$ cat src/rtl/vending_machine_multi_if.sv
// Button and status bundle of the multi-product vending machine.
//   master : drives the raw active-low buttons, coin value and price table,
//            and observes the machine outputs.
//   slave  : the vending machine itself.
// Signals:
//   coin_ni, amount_ni, sel_ni, cancel_ni : active-low buttons / coin value
//   prices_i                              : packed price table, product k at [k*W +: W]
//   dispense_o                            : one-hot dispense strobe
//   credit_o                              : accumulated credit
//   change_o, change_valid_o              : change value and its strobe
//   reject_o, short_o, busy_o             : coin refused / credit too low / vending
interface vending_machine_multi_if #(
    parameter int W      = 8,
    parameter int N_PROD = 4
);
    logic                  coin_ni;
    logic [W-1:0]          amount_ni;
    logic [N_PROD-1:0]     sel_ni;
    logic                  cancel_ni;
    logic [N_PROD*W-1:0]   prices_i;
    logic [N_PROD-1:0]     dispense_o;
    logic [W-1:0]          credit_o;
    logic [W-1:0]          change_o;
    logic                  change_valid_o;
    logic                  reject_o;
    logic                  short_o;
    logic                  busy_o;

    modport master (
        output coin_ni, amount_ni, sel_ni, cancel_ni, prices_i,
        input  dispense_o, credit_o, change_o, change_valid_o, reject_o, short_o, busy_o
    );

    modport slave (
        input  coin_ni, amount_ni, sel_ni, cancel_ni, prices_i,
        output dispense_o, credit_o, change_o, change_valid_o, reject_o, short_o, busy_o
    );
endinterface

$ cat src/rtl/vending_machine_multi.sv
// Multi-product vending machine controller.
// Every button is synchronized and debounced; a released-to-pressed
// transition of the debounced level makes a one-cycle press event that
// drives a four-state FSM (IDLE, ACCUM, VEND, CHANGE).
// Ports:
//   clk_i  : system clock, rising edge
//   rst_ni : asynchronous active-low reset
//   bus    : button inputs, price table and machine outputs (slave side)
module vending_machine_multi #(
    parameter int W               = 8,
    parameter int N_PROD          = 4,
    parameter int DEBOUNCE_CYCLES = 100000,
    parameter int DISP_CYCLES     = 8
) (
    input  logic                   clk_i,
    input  logic                   rst_ni,
    vending_machine_multi_if.slave bus
);
    localparam int NB  = N_PROD + 2;
    localparam int CW  = $clog2(DEBOUNCE_CYCLES + 1);
    localparam int DCW = $clog2(DISP_CYCLES + 1);

    typedef enum logic [1:0] {IDLE, ACCUM, VEND, CHANGE} state_t;

    // Bit 0 coin, bits 1..N_PROD selects, top bit cancel.
    logic [NB-1:0] btn_n;
    logic [NB-1:0] press_ev;
    assign btn_n = {bus.cancel_ni, bus.sel_ni, bus.coin_ni};

    generate
        for (genvar gi = 0; gi < NB; gi++) begin : gen_btn
            logic [1:0]    sync_reg;
            logic          level_reg;
            logic [CW-1:0] cnt_reg;
            logic          ev_reg;

            // The counter runs only while the synchronized sample disagrees
            // with the accepted level; any agreeing sample restarts it.
            always_ff @(posedge clk_i or negedge rst_ni) begin
                if (!rst_ni) begin
                    sync_reg  <= 2'b11;
                    level_reg <= 1'b1;
                    cnt_reg   <= '0;
                    ev_reg    <= 1'b0;
                end else begin
                    sync_reg <= {sync_reg[0], btn_n[gi]};
                    ev_reg   <= 1'b0;
                    if (sync_reg[1] == level_reg) begin
                        cnt_reg <= '0;
                    end else if (cnt_reg == CW'(DEBOUNCE_CYCLES - 1)) begin
                        level_reg <= sync_reg[1];
                        cnt_reg   <= '0;
                        ev_reg    <= ~sync_reg[1];
                    end else begin
                        cnt_reg <= cnt_reg + 1'b1;
                    end
                end
            end

            assign press_ev[gi] = ev_reg;
        end
    endgenerate

    logic [W-1:0] amt_sync1_reg, amt_sync2_reg;
    always_ff @(posedge clk_i or negedge rst_ni) begin
        if (!rst_ni) begin
            amt_sync1_reg <= '1;
            amt_sync2_reg <= '1;
        end else begin
            amt_sync1_reg <= bus.amount_ni;
            amt_sync2_reg <= amt_sync1_reg;
        end
    end

    logic              coin_ev, cancel_ev;
    logic [N_PROD-1:0] sel_ev;
    logic [W-1:0]      coin_amt;
    assign coin_ev   = press_ev[0];
    assign sel_ev    = press_ev[N_PROD:1];
    assign cancel_ev = press_ev[NB-1];
    assign coin_amt  = ~amt_sync2_reg;

    state_t            state_reg;
    logic [W-1:0]      credit_reg;
    logic [W-1:0]      change_reg;
    logic              change_valid_reg;
    logic              reject_reg;
    logic              short_reg;
    logic              busy_reg;
    logic [N_PROD-1:0] dispense_reg;
    logic [DCW-1:0]    disp_cnt_reg;

    // Extra top bit catches overflow instead of wrapping.
    logic [W:0] sum;
    assign sum = {1'b0, credit_reg} + {1'b0, coin_amt};

    // Lowest-index select event wins.
    logic [N_PROD-1:0] win_onehot;
    logic [W-1:0]      win_price;
    logic              win_found;
    always_comb begin
        win_onehot = '0;
        win_price  = '0;
        win_found  = 1'b0;
        for (int k = 0; k < N_PROD; k++) begin
            if (sel_ev[k] && !win_found) begin
                win_found     = 1'b1;
                win_onehot[k] = 1'b1;
                win_price     = bus.prices_i[k*W +: W];
            end
        end
    end

    always_ff @(posedge clk_i or negedge rst_ni) begin
        if (!rst_ni) begin
            state_reg        <= IDLE;
            credit_reg       <= '0;
            change_reg       <= '0;
            change_valid_reg <= 1'b0;
            reject_reg       <= 1'b0;
            short_reg        <= 1'b0;
            busy_reg         <= 1'b0;
            dispense_reg     <= '0;
            disp_cnt_reg     <= '0;
        end else begin
            reject_reg <= 1'b0;
            short_reg  <= 1'b0;
            case (state_reg)
                IDLE, ACCUM: begin
                    if (cancel_ev) begin
                        change_reg       <= credit_reg;
                        change_valid_reg <= 1'b1;
                        credit_reg       <= '0;
                        busy_reg         <= 1'b1;
                        state_reg        <= CHANGE;
                    end else if (coin_ev) begin
                        if (sum[W]) begin
                            reject_reg <= 1'b1;
                        end else begin
                            credit_reg <= sum[W-1:0];
                            state_reg  <= ACCUM;
                        end
                    end else if (win_found) begin
                        if (credit_reg >= win_price) begin
                            dispense_reg <= win_onehot;
                            credit_reg   <= credit_reg - win_price;
                            disp_cnt_reg <= '0;
                            busy_reg     <= 1'b1;
                            state_reg    <= VEND;
                        end else begin
                            short_reg <= 1'b1;
                        end
                    end
                end
                VEND: begin
                    if (coin_ev) reject_reg <= 1'b1;
                    if (disp_cnt_reg == DCW'(DISP_CYCLES - 1)) begin
                        dispense_reg     <= '0;
                        change_reg       <= credit_reg;
                        change_valid_reg <= 1'b1;
                        credit_reg       <= '0;
                        state_reg        <= CHANGE;
                    end else begin
                        disp_cnt_reg <= disp_cnt_reg + 1'b1;
                    end
                end
                CHANGE: begin
                    if (coin_ev) reject_reg <= 1'b1;
                    change_reg       <= '0;
                    change_valid_reg <= 1'b0;
                    busy_reg         <= 1'b0;
                    state_reg        <= IDLE;
                end
                default: state_reg <= IDLE;
            endcase
        end
    end

    assign bus.dispense_o     = dispense_reg;
    assign bus.credit_o       = credit_reg;
    assign bus.change_o       = change_reg;
    assign bus.change_valid_o = change_valid_reg;
    assign bus.reject_o       = reject_reg;
    assign bus.short_o        = short_reg;
    assign bus.busy_o         = busy_reg;
endmodule

$ cat src/flat_wrapper.sv
// flat-port wrapper written by rule: the top's interface ports become plain ports
module vending_machine_multi_flat 
#(
    parameter int W               = 8,
    parameter int N_PROD          = 4,
    parameter int DEBOUNCE_CYCLES = 100000,
    parameter int DISP_CYCLES     = 8
)
  (clk_i, rst_ni, bus_coin_ni, bus_amount_ni, bus_sel_ni, bus_cancel_ni, bus_prices_i, bus_dispense_o, bus_credit_o, bus_change_o, bus_change_valid_o, bus_reject_o, bus_short_o, bus_busy_o);
  vending_machine_multi_if #(.W(W), .N_PROD(N_PROD)) bus_i ();
  input  logic clk_i;
  input  logic rst_ni;
  input wire logic [$bits(bus_i.coin_ni)-1:0] bus_coin_ni;
  input wire logic [$bits(bus_i.amount_ni)-1:0] bus_amount_ni;
  input wire logic [$bits(bus_i.sel_ni)-1:0] bus_sel_ni;
  input wire logic [$bits(bus_i.cancel_ni)-1:0] bus_cancel_ni;
  input wire logic [$bits(bus_i.prices_i)-1:0] bus_prices_i;
  output wire logic [$bits(bus_i.dispense_o)-1:0] bus_dispense_o;
  output wire logic [$bits(bus_i.credit_o)-1:0] bus_credit_o;
  output wire logic [$bits(bus_i.change_o)-1:0] bus_change_o;
  output wire logic [$bits(bus_i.change_valid_o)-1:0] bus_change_valid_o;
  output wire logic [$bits(bus_i.reject_o)-1:0] bus_reject_o;
  output wire logic [$bits(bus_i.short_o)-1:0] bus_short_o;
  output wire logic [$bits(bus_i.busy_o)-1:0] bus_busy_o;
  assign bus_i.coin_ni = bus_coin_ni;
  assign bus_i.amount_ni = bus_amount_ni;
  assign bus_i.sel_ni = bus_sel_ni;
  assign bus_i.cancel_ni = bus_cancel_ni;
  assign bus_i.prices_i = bus_prices_i;
  assign bus_dispense_o = bus_i.dispense_o;
  assign bus_credit_o = bus_i.credit_o;
  assign bus_change_o = bus_i.change_o;
  assign bus_change_valid_o = bus_i.change_valid_o;
  assign bus_reject_o = bus_i.reject_o;
  assign bus_short_o = bus_i.short_o;
  assign bus_busy_o = bus_i.busy_o;
  vending_machine_multi #(.W(W), .N_PROD(N_PROD), .DEBOUNCE_CYCLES(DEBOUNCE_CYCLES), .DISP_CYCLES(DISP_CYCLES)) u_core (.clk_i(clk_i), .rst_ni(rst_ni), .bus(bus_i));
endmodule
$ cat config.mk
export PLATFORM = asap7
export DESIGN_NAME = vending_machine_multi_flat
export DESIGN_NICKNAME = d
export VERILOG_FILES = /design/src/rtl/vending_machine_multi_if.sv /design/src/rtl/vending_machine_multi.sv /design/src/flat_wrapper.sv
export SDC_FILE = /design/constraint.sdc
export NUM_CORES = 1
export LEC_CHECK = 0
export ABC_AREA = 1
export CAP_MARGIN = 20
export CORE_UTILIZATION = 65
export CORNER = TC
export CTS_BUF_LIST = BUFx4_ASAP7_75t_R BUFx8_ASAP7_75t_R BUFx16f_ASAP7_75t_R
export DETAILED_ROUTE_END_ITERATION = 10
export DONT_BUFFER_PORTS = 1
export HOLD_SLACK_MARGIN = 12.0
export PLACE_DENSITY = 0.95
export REMOVE_ABC_BUFFERS = 1
export SETUP_SLACK_MARGIN = 30.0
export SYNTH_ARGS = -nofsm -noshare
export SYNTH_HDL_FRONTEND = slang
export SYNTH_SLANG_ARGS = --single-unit
$ cat constraint.sdc
# times in ps, capacitances in fF
create_clock -name clk_i -period 930 [get_ports clk_i]
set_input_delay 46.5 -clock clk_i [delete_from_list [all_inputs] [get_ports clk_i]]
set_output_delay 46.5 -clock clk_i [all_outputs]
set_load 2 [all_outputs]
Word-level counts from Yosys, hierarchy flattened:

Index checks and enable logic that the tools add are counted.
Widths: inputs -> output; s select.

* add/subtract/negate cells: 9
* $mul: 0
* divide/modulo/power cells: 0
* magnitude comparators: 1
* eq/ne operators: 29
* shifts and indexed selects: 0
* mux-type cells: 82
* bitwise operators: 13
* reduce and logical (&&, ||, !) cells: 23

Operators by type and width (count)
* $mux 17: 12
* $add 17x1->17 const B: 6
* $eq 17x17->1 const B: 6
* $mux 8: 12
* $mux 4: 10
* $mux 1: 34
* $pmux 8 s3: 1
* $pmux 4 s2: 2
* $pmux 8 s2: 1
* $reduce_and 2->1: 7
* $mux 2: 6
* $not 1->1: 12
* $reduce_and 6->1: 2
* $add 8x8->9: 1
* $ge 8x8->1: 1
* $ne 2x1->1 const B: 4
* $ne 4x1->1 const B: 2
* $not 8->8: 1
* $reduce_and 4->1: 2
* $sub 8x8->8: 1
* $eq 1x1->1: 6
* $ne 2x2->1 const B: 3
* $ne 3x1->1 const B: 2
* $pmux 2 s3: 1
* 14 further kinds: 22

* register bits after elaboration: 172
* bits in latches: 0
* bits in writable memories: 0
* bits in read-only memories: 0
* input port bits: 48
* output and inout bits: 24
* logic and storage cells: 192
* memories kept: 0

Depth between registers and ports, before layout:

Gate-level depths: netlist (run 1).

* depth in word-level cells: 16
* gate-level depth with buffers: 17

Worst setup path before layout (run 1):

Ideal clock, no wire load.

* kind: register to register
* start: register u_core.credit_reg[1], in the netlist u_core.bus.credit_o[1]
* end: register u_core.credit_reg[0], in the netlist u_core.bus.credit_o[0]
* arrival: 437.0 ps
* setup slack: 470.1 ps
* cell stages (with the launch flop): 17
* path buffers: 0
* cells stage by stage: DFFASRHQNx1 INVx1 NAND2x1 AO21x1 OA21x2 AOI21x1 OAI22x1 FAx1 FAx1 NOR2x1 OA21x2 OR3x1 INVx1 OAI21x1 NOR2x2 NAND2x1 NAND2x1

* word-level cells in the longest chain between the ends: 3
* elaborated cells between the ends (all ways): 5
* those cells by class: 1 x add/sub; 1 x order compare; 2 x eq/ne; 1 x reduce/logical

Ends and longest elaborated chain
* start: declaration: line vending_machine_multi.sv:84 `logic [W-1:0] credit_reg;`
* start signal: assignment: line vending_machine_multi.sv:140 `credit_reg <= sum[W-1:0];`
* start signal: assignment: line vending_machine_multi.sv:146 `credit_reg <= credit_reg - win_price;`
* $add 8x8->9 / $ge 8x8->1 (equally long branches): line vending_machine_multi.sv:95, vending_machine_multi.sv:144
* $ne 4x4->1 (no source line) / $ne 4x1->1 (equally long branches)
* $reduce_and 5->1 (no source line) *

Every way passes the cells marked *; elsewhere a longest branch is shown, timed or not.
A chain may end at the register's enable or synchronous reset.

Worst setup path in the final report (run 1):

* start: register u_core.gen_btn[1].ev_reg
* end: register u_core.dispense_reg[0], in the netlist u_core.bus.dispense_o[0]

* word-level cells in the longest chain between the ends: 13
* elaborated cells between the ends (all ways): 23
* those cells by class: 1 x order compare; 2 x eq/ne; 13 x mux; 7 x reduce/logical

Ends and longest elaborated chain
* start: declaration: line vending_machine_multi.sv:35 `logic ev_reg;`
* start signal: assignment: line vending_machine_multi.sv:53 `ev_reg <= ~sync_reg[1];`
* $mux 1: line vending_machine_multi.sv:106 `if (sel_ev[k] && !win_found) begin`
* $logic_not 1->1: line vending_machine_multi.sv:106
* $logic_and 1x1->1: line vending_machine_multi.sv:106
* $mux 1: line vending_machine_multi.sv:106
* $logic_not 1->1: line vending_machine_multi.sv:106
* $logic_and 1x1->1: line vending_machine_multi.sv:106
* $mux 1: line vending_machine_multi.sv:106
* $logic_not 1->1: line vending_machine_multi.sv:106
* $logic_and 1x1->1: line vending_machine_multi.sv:106
* $mux 8: line vending_machine_multi.sv:106
* $ge 8x8->1: line vending_machine_multi.sv:144 `if (credit_reg >= win_price) begin`
* $ne 2x1->1 (no source line)
* $reduce_and 6->1 (no source line)
* end signal: assignment: line vending_machine_multi.sv:145 `dispense_reg <= win_onehot;`
* end: declaration: line vending_machine_multi.sv:90 `logic [N_PROD-1:0] dispense_reg;`

Parallel ways exist; a longest one is shown, timed or not. The select of a mux whose other input is x is not followed.

==> results by group, run 1 <==
Clocking
  • Worst-path clk slew: ~15 ps
  • TritonCTS Buffers: 17
  • Worst skew pair latency: 108 ps
  • CTS Sinks: approximately 170
  • Max Root-Sink Buffers: 2
  • Root Driver: BUFx4
  • H-tree depth: 4
  • Setup bufs post-CTS: 0
  • CTS tree: done

Die
  • Row Count: between 50 and 60
  • Die width: 16.4 um
  • Initial core utilization: 65.7%
  • Die height: between 15 and 20 um
  • Io pins: 72
  • Core area: slightly above 200 um2
  • Die area: 269 um2

Timing
  • Final Critical Period: between 500 and 600 ps
  • Fin. Hold Viols: 0
  • Layout Skew: around 7.2 ps
  • Worst relative slew slack: -27.1%
  • Final Max Slew Viols: between 90 and 100
  • Max Freq: about 1900 MHz
  • Final period util: 57.7%
  • Setup TNS: 0 ps
  • RSZ-0062 raised after global routing: false
  • # setup viols final: 0
  • Worst-margin pin slew: slightly above 400 ps

GRT
  • GRT overflow: 0
  • Global-route wire length before repair: approximately 4200 um
  • Gr usage total: roughly an eighth
  • Vias in the first global route: around 8800
  • Pin count of the biggest net entering global routing: around 140

Setup path
  • Reg2reg start: u_core.gen_btn[1].ev_reg
  • Crit path largest cell delay: about 120 ps
  • Crit-path most repeated cell: OAI21x1
  • Worst EP arrival: just over 600 ps
  • Bufs and invs on worst path: 1
  • Crit Path Class: register to register
  • Crit path depth: 13
  • Crit path max-delay family: simple AND/OR/NAND/NOR gates
  • Slowest CP cell: DFFASRHQNx1
  • Max FO, Critical Path: 10
  • Worst setup EP type: register
  • Critical Path, Cell by Cell: NAND2x2 > NOR2x2 > AND2x2 > NOR2x1 > AOI21x1 > INVx1 > FAx1 > NOR2x1 > OAI21x1 > OAI21x1 > OAI21x1 > OR2x6 > OAI21x1
  • R2R depth: 13
  • CP Launch Point: u_core.gen_btn[1].ev_reg
  • Startpoint Class: register
  • Worst Path Required: around 1000 ps

Routing
  • WL/cell: approximately 1.9 um
  • Vias per cell: 6.80
  • TritonRoute pass-1 iters: 4
  • Via count: 9387
  • Initial drt markers: 256
  • DR DRC count: 0
  • Total wire length: between 2000 and 3000 um
  • Routed Antenna Nets: 0

Outcome
  • Status: finished with violations
  • Failing checks: max-slew violations

Cells and area
  • Area Growth Syn to Fin: 18.4%
  • Largest register FFs: a little over 100
  • ANT cells: 0
  • Final core utilization: just under 80%
  • Final nets: between 1000 and 1500
  • Ratio of cells with drive above 1 in the final layout: 18.6%

Logic synthesis
  • Cell count after synthesis: ~1000
  • Register area share after synthesis: between 40% and 50%
  • Xor and xnor fraction of the mapped netlist area: under 10%
  • Post-synthesis simple-gate area fraction: between 20% and 30%
  • Adder-Cell Fraction of Synth Area: less than 1%
  • Netlist Area Pre-Place: roughly 140 um2
  • Mean Syn Cell Area: between 0.1 and 0.15 um2
  • Synth Register Bits: about 170
  • Post-synthesis cell type count: 34
  • Largest family of logic cells by synthesized area: simple AND/OR/NAND/NOR gates
  • Yosys warns: 1
  • Post-synthesis compound-gate area fraction: a little over an eighth

Power and ir drop
  • Cell Pwr Density: between 2000 and 2500 mW/mm2
  • Pleak: between 100 and 150 nW
  • Max VDD drop: roughly 1500 uV

Worst hold path
  • Hold Path Depth: 7
  • Hold path startpoint: bus_prices_i[22]
  • Worst hold path class: primary input to register

Placed design
  • Detailed placement HPWL: roughly 1800 um
  • RePlAce Congestion: between 0.5 and 0.6
  • IO Port Bufs: 0

Job
  • Max Cap Violations: 0
-- final timing paths --
check,endpoint,slack [ps]
worst max-delay path,u_core.bus.dispense_o[0],394
worst min-delay path,u_core.bus.credit_o[6],14
worst max register to register,u_core.bus.dispense_o[0],394
worst min register to register,u_core.amt_sync2_reg[1],44
max in group asynchronous,u_core.gen_btn[5].sync_reg[1],710
min in group asynchronous,u_core.gen_btn[5].level_reg,28
-- placed cells by master (no fill, tap or decap), drive strengths merged, types with 6 or more instances in the layout --
cell and instances:
INV 216, DFFASRHQN 172, TIEHI 172, NAND2 115
BUF 115, NOR2 93, AND3 88, OAI21 46
OA21 45, AO21 35, AOI21 32, AND2 30
OR3 23, OR4 13, AND5 11, NAND3 11
XOR2 10, AO22 10, AND4 9, NOR3 6
-- per-layer routing --
metal | routed length, um | GRT usage, %
M2 | 828 | 27.2
M3 | 1390 | 26.2
M4 | 301 | 3.65
M5 | 86 | 3.08
M6 | 0 | 0
M7 | 0 | 0
-- area by class of cell --
type,count,area [um2]
Clock buffer,18,5.41
Tap cell,106,3.09
Timing Repair Buffer,97,7.28
Multi-Input combinational cell,595,60.2
Inverter,206,9.05
Fill cell,829,45.7
Clock inverter,14,2.14
Tie cell,172,7.52
Sequential cell,172,65.2
-- synthesized netlist by cell type (all sizes together) --
cell | number | area (um2)
NOR2 | 93 | 8.49
XNOR2 | 5 | 0.802
AO22 | 10 | 1.31
OA21 | 45 | 4.59
XOR2 | 10 | 1.60
AND3 | 88 | 7.70
OAI22 | 3 | 0.437
FA | 5 | 1.02
BUF | 5 | 0.598
AOI21 | 32 | 3.73
AO21 | 35 | 3.06
OR3 | 23 | 2.01
DFFASRHQN | 172 | 65.2
INV | 206 | 9.05
AND2 | 30 | 2.68
OR5 | 2 | 0.233
NOR3 | 6 | 0.962
NAND3 | 11 | 1.90
OR2 | 3 | 0.350
OAI21 | 46 | 5.37
AND5 | 11 | 1.28
NAND2 | 115 | 10.4
AND4 | 9 | 0.919
OR4 | 13 | 1.33
TIEHI | 1 | 0.0437
-- power by group --
part	total [W]	leakage (nW)	switching, W	internal, W
combinational	0.0000269	81.0	0.0000175	0.00000936
clock	0.000234	10.1	0.000100	0.000133
sequential	0.000137	25.7	0.00000263	0.000135
total	0.000398	117	0.000120	0.000277
-- worst min-delay path, stage by stage --
cell,delay (ps)
NAND2x1,9
NAND2x1,9
OAI21x1,16
NAND2x2,12
AND2x2,22
OAI21x1,12
OAI21x1,8
-- cell families after synthesis --
group / count (synthesis)
other: 1
adders and majority gates: 5
DFF: 172
xor gates and xnor gates: 15
and+or+nand+nor: 404
buffers and inverters: 211
AOI/OAI and AO/OA: 171
-- timing repair --
| action | 4_1_cts | 5_1_grt |
|---|---|---|
| hold buffers | 97 | 0 |
| setup endpoints to repair | 0 | 0 |
| hold endpoints to repair | 189 | 0 |
-- through the flow --
stage                     cells  hold slack [ps]  setup WS (ps)  total power (W)  instance area [um2]
after global routing       1380             12.3            377         0.000407                  160
after CTS                  1380             13.6            396         0.000398                  160
after floorplan            1145             19.8            440         0.000153                  142
after detailed placement   1251             27.5            404         0.000155                  145
final                      1380             14.5            394         0.000398                  160
after global placement     1251             28.0            412         0.000155                  145
(Power assumes the default switching activity.)
==> inputs of run 2 (changes only) <==
--- a/config.mk
+++ b/config.mk
@@ -5,15 +5,15 @@
 export SDC_FILE = /design/constraint.sdc
 export NUM_CORES = 1
 export LEC_CHECK = 0
-export ABC_AREA = 1
+export ABC_AREA = 0
 export CAP_MARGIN = 20
-export CORE_UTILIZATION = 65
+export CORE_UTILIZATION = 63
 export CORNER = TC
 export CTS_BUF_LIST = BUFx4_ASAP7_75t_R BUFx8_ASAP7_75t_R BUFx16f_ASAP7_75t_R
 export DETAILED_ROUTE_END_ITERATION = 10
 export DONT_BUFFER_PORTS = 1
 export HOLD_SLACK_MARGIN = 12.0
-export PLACE_DENSITY = 0.95
+export PLACE_DENSITY = 0.92
 export REMOVE_ABC_BUFFERS = 1
 export SETUP_SLACK_MARGIN = 30.0
 export SYNTH_ARGS = -nofsm -noshare
==> constraint.sdc (replaced) <==
# times in ps, capacitances in fF
create_clock -name clk_i -period 530 [get_ports clk_i]
set_input_delay 26.5 -clock clk_i [delete_from_list [all_inputs] [get_ports clk_i]]
set_output_delay 26.5 -clock clk_i [all_outputs]
set_load 2 [all_outputs]
==> results by group, run 2 <==
Outcome
  • Status: finished with violations
  • Failing checks: max-slew violations

Logic synthesis
  • Netlist Area Pre-Place: 126 um2 (-6.6%)
  • Synth Register Bits: 172 (unchanged)
  • Area leader, netlist: DFFASRHQNx1
  • Mean Syn Cell Area: 0.155 um2 (+12%)
  • Largest cells by area after synthesis: DFFASRHQNx1, AND3x1, NAND2x1
  • Synth top area share: 51.7% (+3.4 points)
  • Post-synthesis cell type count: 40 (+18%)
  • Yosys warns: 1 (unchanged)
  • Commonest cells in the netlist: DFFASRHQNx1, AND3x1, INVx1
  • Register area share after synthesis: 51.7% (+3.4 points)
  • Cell count after synthesis: 815 (-17%)
  • Most common cell in the netlist: DFFASRHQNx1
  • Async set or reset register ratio after synthesis: 100% (unchanged)
  • Top_reg_cell synth: DFFASRHQNx1

Setup path
  • R2r setup slk: 33 ps (-361 ps)
  • Worst Path Required: 616 ps (-394 ps)
  • Startpoint Class: register
  • Max FO, Critical Path: 4 (-6)
  • Worst EP arrival: 584 ps (-33 ps)
  • Crit Path Class: register to register
  • Worst setup EP type: register

Timing
  • Worst relative slew slack: -30.0% (-3.0 points)
  • Worst-margin pin slew: 416 ps (+9.46 ps)
  • Max Freq: 2010 MHz (+7.9%)
  • # setup viols final: 0 (unchanged)
  • Fin. Hold Viols: 0 (unchanged)
  • RSZ-0062 raised after global routing: true
  • Final Max Slew Viols: 82 (-9.9%)
  • Final Hold Slack: 13.2 ps (-1.22 ps)
  • Final Critical Period: 497 ps (-39.1 ps)
  • Final period util: 93.8% (+36 points)
  • Setup TNS: 0 ps (unchanged)
  • Layout Skew: 10.6 ps (+3.36 ps)

Power and ir drop
  • Max VDD drop: 2840 uV (+85%)
  • Cell Pwr Density: 4580 mW/mm2 (+84%)
  • Pleak: 118 nW (+1.2%)

Cells and area
  • Most frequent cells in the layout: DFFASRHQNx1, TIEHIx1, BUFx2, AND3x1, INVx1
  • FILL cells: 834 (+0.60%)
  • Final nets: 1187 (-9.7%)
  • Largest register FFs: 102 (unchanged)
  • ANT cells: 0 (unchanged)
  • Area Growth Syn to Fin: 22.2%
  • Ratio of cells with drive above 1 in the final layout: 29.9% (+11 points)

Die
  • Row Count: 52 (-1.9%)
  • Die area: 261 um2 (-3.2%)
  • Io pins: 72 (unchanged)
  • Die width: 16.2 um (-1.6%)
  • Die height: 16.2 um (-1.6%)
  • Initial core utilization: 63.8% (-1.9 points)
  • Core area: 198 um2 (-3.7%)

Clocking
  • Worst skew pair latency: 110 ps (+2 ps)
  • CTS tree: done
  • CTS Sinks: 172 (unchanged)
  • TritonCTS Buffers: 17 (unchanged)
  • Root Driver: BUFx4
  • H-tree depth: 4 (unchanged)
  • Worst-path clk slew: 15 ps (about the same)
  • Max Root-Sink Buffers: 2 (unchanged)

Job
  • Max Cap Violations: 0 (unchanged)

Worst hold path
  • Worst hold path class: primary input to register

Routing
  • Initial drt markers: 226 (-12%)
  • WL/cell: 1.95 um (+3.3%)
  • Routed Antenna Nets: 0 (unchanged)
  • Vias per cell: 7.05 (+3.6%)
  • Via count: 8820 (-6.0%)
  • Total wire length: 2440 um (-6.3%)
  • DR DRC count: 0 (unchanged)
  • TritonRoute pass-1 iters: 4 (unchanged)

GRT
  • Vias in the first global route: 8056 (-8.8%)
  • GRT overflow: 0 (unchanged)
  • Global-route wire length before repair: 3900 um (-8.0%)
  • Pin count of the biggest net entering global routing: 139 (unchanged)
  • Gr usage total: 11.4% (-0.85 points)

Placed design
  • Detailed placement HPWL: 1580 um (-11%)
  • RePlAce Congestion: 0.566 (-1.7%)
  • IO Port Bufs: 0 (unchanged)
-- run 2: what timing repair did --
action,in CTS,in global routing
endpoints found under the setup margin,9,14
pin swaps,14,13
setup buffers,11,9
hold buffers,112,3
hold endpoints to repair,196,12
-- run 2: per-stage QoR --
| stage | setup slack [ps] | util [%] | power (W) | cell area, um2 | cells |
|---|---|---|---|---|---|
| 2_1_floorplan | 2.36 | - | 0.000271 | 133 | 973 |
| 3_3_place_gp | 19.5 | 68.8 | 0.000272 | 136 | 1084 |
| 3_5_place_dp | 8.30 | 68.8 | 0.000273 | 136 | 1084 |
| 4_1_cts | 13.4 | 77.3 | 0.000704 | 153 | 1239 |
| 5_1_grt | 23.7 | 77.9 | 0.000723 | 154 | 1251 |
| 6_report | 32.6 | 77.9 | 0.000706 | 154 | 1251 |
-- run 2: cells by family after synthesis --
logic type | Yosys count | share of synthesized area [%]
xor gates and xnor gates | 38 | 4.87
AOI/OAI and AO/OA | 106 | 10.3
adders and majority gates | 14 | 1.74
DFF | 172 | 51.7
and+or+nand+nor | 385 | 27.5
buffers and inverters | 99 | 3.92
other | 1 | 0.0347
-- run 2: area by class of cell --
type | instances | area [um2] | share of cell area [%]
Clock inverter | 11 | 1.43 | 0.927
Multi-Input combinational cell | 543 | 56.3 | 36.5
Sequential cell | 172 | 65.2 | 42.3
Inverter | 86 | 3.81 | 2.47
Clock buffer | 21 | 5.86 | 3.80
Timing Repair Buffer | 142 | 11.1 | 7.18
Tie cell | 172 | 7.52 | 4.88
Tap cell | 104 | 3.03 | 1.97
-- run 2: worst max-delay path: stages (launching register included) --
cell         delay, ps
DFFASRHQNx1         64
INVx2               19
NAND2x2             12
MAJx2               30
MAJx2               29
MAJx2               27
MAJx2               29
FAx1                29
FAx1                32
MAJx2               34
OR2x2               26
NAND3x1             18
OR2x2               27
AND2x4              22
AND2x4              22
AO31x2              24
AO32x1              25
-- run 2: report_power, final --
part           internal (W)  switching [W]   total, W
clock network      0.000247       0.000168   0.000415
logic             0.0000204      0.0000277  0.0000482
registers          0.000236     0.00000648   0.000243
-- run 2: path summary, 6_finish.rpt --
path / cells after the start / from / end
worst min-delay path: 6 / bus_prices_i[28] / u_core.bus.credit_o[6]
worst max register to register: 16 / u_core.bus.credit_o[0] / u_core.bus.credit_o[7]
max in group asynchronous: 7 / rst_ni / u_core.gen_btn[1].sync_reg[0]
worst max-delay path: 16 / u_core.bus.credit_o[0] / u_core.bus.credit_o[7]
worst min register to register: 1 / u_core.amt_sync1_reg[6] / u_core.amt_sync2_reg[6]
min in group asynchronous: 7 / rst_ni / u_core.gen_btn[0].cnt_reg[2]
-- run 2: metal layers --
metal  GRT usage [%]  wire length, um
M2              25.6              781
M3              22.5             1210
M4              4.24              348
M5              4.10              100
M6                 0                0
M7                 0                0
==> inputs of run 3 (changes only) <==
--- a/config.mk
+++ b/config.mk
@@ -14,7 +14,6 @@
 export DONT_BUFFER_PORTS = 1
 export HOLD_SLACK_MARGIN = 12.0
 export PLACE_DENSITY = 0.92
-export REMOVE_ABC_BUFFERS = 1
 export SETUP_SLACK_MARGIN = 30.0
 export SYNTH_ARGS = -nofsm -noshare
 export SYNTH_HDL_FRONTEND = slang
==> results by group, run 3 (synthesis gave the netlist of run 2 again) <==
Outcome
  • Status: finished, final reports clean

Placed design
  • Detailed placement HPWL: 1620 um (+2.2%)
  • Dpl cells: 1085 (+0.092%)
  • Placed inst area: 136 um2 (+0.20%)
  • IO Port Bufs: 0 (unchanged)
  • RePlAce Congestion: 0.564 (-0.34%)

Power and ir drop
  • Pleak: 118 nW (-0.39%)
  • Comb power frac: 7.1% (+0.3 points)
  • Int Pwr: 0.000486 W (-3.4%)
  • Cell Pwr Density: 4540 mW/mm2 (-0.84%)
  • Max VDD drop: 2560 uV (-9.6%)
  • Clock power frac: 58.2% (-0.6 points)
  • Sequential share of power: 34.7% (+0.3 points)
  • P_sw: 0.000213 W (+5.4%)
  • Sw frac: 30.4% (+1.8 points)

Clocking
  • Worst skew pair latency: 112 ps (+2 ps)
  • H-tree depth: 4 (unchanged)
  • Max Root-Sink Buffers: 2 (unchanged)
  • CTS tree: done
  • TritonCTS Buffers: 17 (unchanged)
  • Worst-path clk slew: 15 ps (about the same)
  • CTS Sinks: 172 (unchanged)
  • Root Driver: BUFx4

Cells and area
  • Ratio of cells with drive above 1 in the final layout: 29.9% (+0.035 points)
  • Area Growth Syn to Fin: 22.1% (about the same)
  • Final non-filler cell total: 1253 (+0.16%)
  • ANT cells: 0 (unchanged)
  • Largest register FFs: 102 (unchanged)
  • Final nets: 1189 (+0.17%)
  • FILL cells: 758 (-9.1%)
  • Most frequent cells in the layout: DFFASRHQNx1, TIEHIx1, BUFx2, AND3x1, INVx1
  • Final non-filler cell area: 154 um2 (about the same)

Timing
  • Final Critical Period: 517 ps (+19.7 ps)
  • Worst relative slew slack: 20.7% (+51 points)
  • # setup viols final: 0 (unchanged)
  • Max Freq: 1930 MHz (-3.8%)
  • Fin. Hold Viols: 0 (unchanged)
  • Final period util: 97.6% (+3.7 points)
  • RSZ-0062 raised after global routing: true
  • Final Max Slew Viols: 0 (-100%)
  • Worst-margin pin slew: 254 ps (-162 ps)
  • Setup TNS: 0 ps (unchanged)
  • Layout Skew: 11.3 ps (+0.659 ps)
  • Final Hold Slack: 12.2 ps (-1.08 ps)

Die
  • Io pins: 72 (unchanged)
  • Core area: 198 um2 (unchanged)
  • Row Count: 52 (unchanged)
  • Die width: 16.2 um (unchanged)
  • Initial core utilization: 63.8% (unchanged)
  • Die area: 261 um2 (unchanged)
  • Die height: 16.2 um (unchanged)

Routing
  • DR DRC count: 0 (unchanged)
  • Initial drt markers: 250 (+11%)
  • WL/cell: 2.17 um (+11%)
  • TritonRoute pass-1 iters: 4 (unchanged)
  • Vias per cell: 7.30 (+3.6%)
  • Total wire length: 2720 um (+11%)
  • Routed Antenna Nets: 0 (unchanged)
  • Via count: 9153 (+3.8%)

Setup path
  • Worst setup EP type: register
  • Max FO, Critical Path: 5 (+1)
  • Crit Path Class: register to register
  • Worst EP arrival: 601 ps (+18 ps)
  • R2r setup slk: 13 ps (-20 ps)
  • Reg2reg start: u_core.bus.credit_o[0]
  • Startpoint Class: register
  • Worst Setup EP: u_core.bus.credit_o[7]
  • CP Launch Point: u_core.bus.credit_o[0]
  • Worst Path Required: 614 ps (-2 ps)
  • FF-to-FF End: u_core.bus.credit_o[7]
  • R2R depth: 16 (unchanged)

Job
  • Max Cap Violations: 0 (unchanged)

GRT
  • Vias in the first global route: 8236 (+2.2%)
  • Gr usage total: 12.1% (+0.72 points)
  • GRT overflow: 0 (unchanged)
  • Pin count of the biggest net entering global routing: 143 (+2.9%)
  • Global-route wire length before repair: 4070 um (+4.4%)

Worst hold path
  • Worst hold path class: primary input to async pin
==> run 3: how the worst min path moves through the flow <==
stage / startpoint / endpoint
3_3_place_gp: rst_ni / u_core.gen_btn[0].cnt_reg[12]
5_1_grt: bus_sel_ni[2] / u_core.gen_btn[3].sync_reg[0]
6_report: rst_ni / u_core.gen_btn[0].cnt_reg[12]
2_1_floorplan: rst_ni / u_core.amt_sync1_reg[0]
3_5_place_dp: rst_ni / u_core.gen_btn[0].cnt_reg[12]
4_1_cts: rst_ni / u_core.gen_btn[0].cnt_reg[12]
==> run 3: layout make-up <==
cell class	count	area [um2]	area share, %
multi-input combinational	543	56.3	36.6
tap	104	3.03	1.97
inverter	86	3.79	2.46
clock buffer	17	5.23	3.40
tie	172	7.52	4.88
timing repair buffer	144	11.2	7.24
clock inverter	15	1.84	1.19
sequential	172	65.2	42.3
==> run 3: per-layer routing <==
layer	routed length [um]	up-vias	share of wire, %	track usage (%)
M7	0	-	0	0
M4	338	127	12	3.41
M6	0	2	0	0
M5	195	2	7.2	5.62
M3	1400	819	52	25.6
M2	783	4966	29	25.0
M1	-	3237	-	-
==> run 3: per-stage QoR <==
step                      utilization, %  setup WS (ps)  power [W]
final                               77.9           12.9   0.000699
after global routing                77.9           3.96   0.000713
after CTS                           77.1           16.2   0.000696
after detailed placement            69.0           24.2   0.000273
after global placement              69.0           30.9   0.000273
after floorplan                        -           25.1   0.000271
==> run 3: power by group through the flow <==
stage          Clock, W  Combinational [W]  Sequential (W)
4_1_cts        0.000406          0.0000470        0.000243
3_5_place_dp          0          0.0000249        0.000248
5_1_grt        0.000418          0.0000522        0.000243
2_1_floorplan         0          0.0000241        0.000247
6_report       0.000407          0.0000497        0.000243
3_3_place_gp          0          0.0000246        0.000248
==> run 3: what timing repair did <==
item / 4_1_cts / 5_1_grt
cloned: 0 / 0
pin swaps: 0 / 5
endpoints found under the hold margin: 197 / 8
hold buffers: 115 / 2
setup endpoints to repair: 10 / 13
setup buffers: 5 / 14
==> run 3: worst max-delay path: stages, from the launching register on <==
cell         delay (ps)
DFFASRHQNx1          66
INVx2                19
NAND2x2              11
MAJx2                30
MAJx2                30
MAJx2                29
MAJx2                29
FAx1                 28
FAx1                 36
MAJx2                37
OR2x2                29
NAND3x1              23
OR2x2                30
AND2x4               22
AND2x4               22
AO31x2               24
AO32x1               25
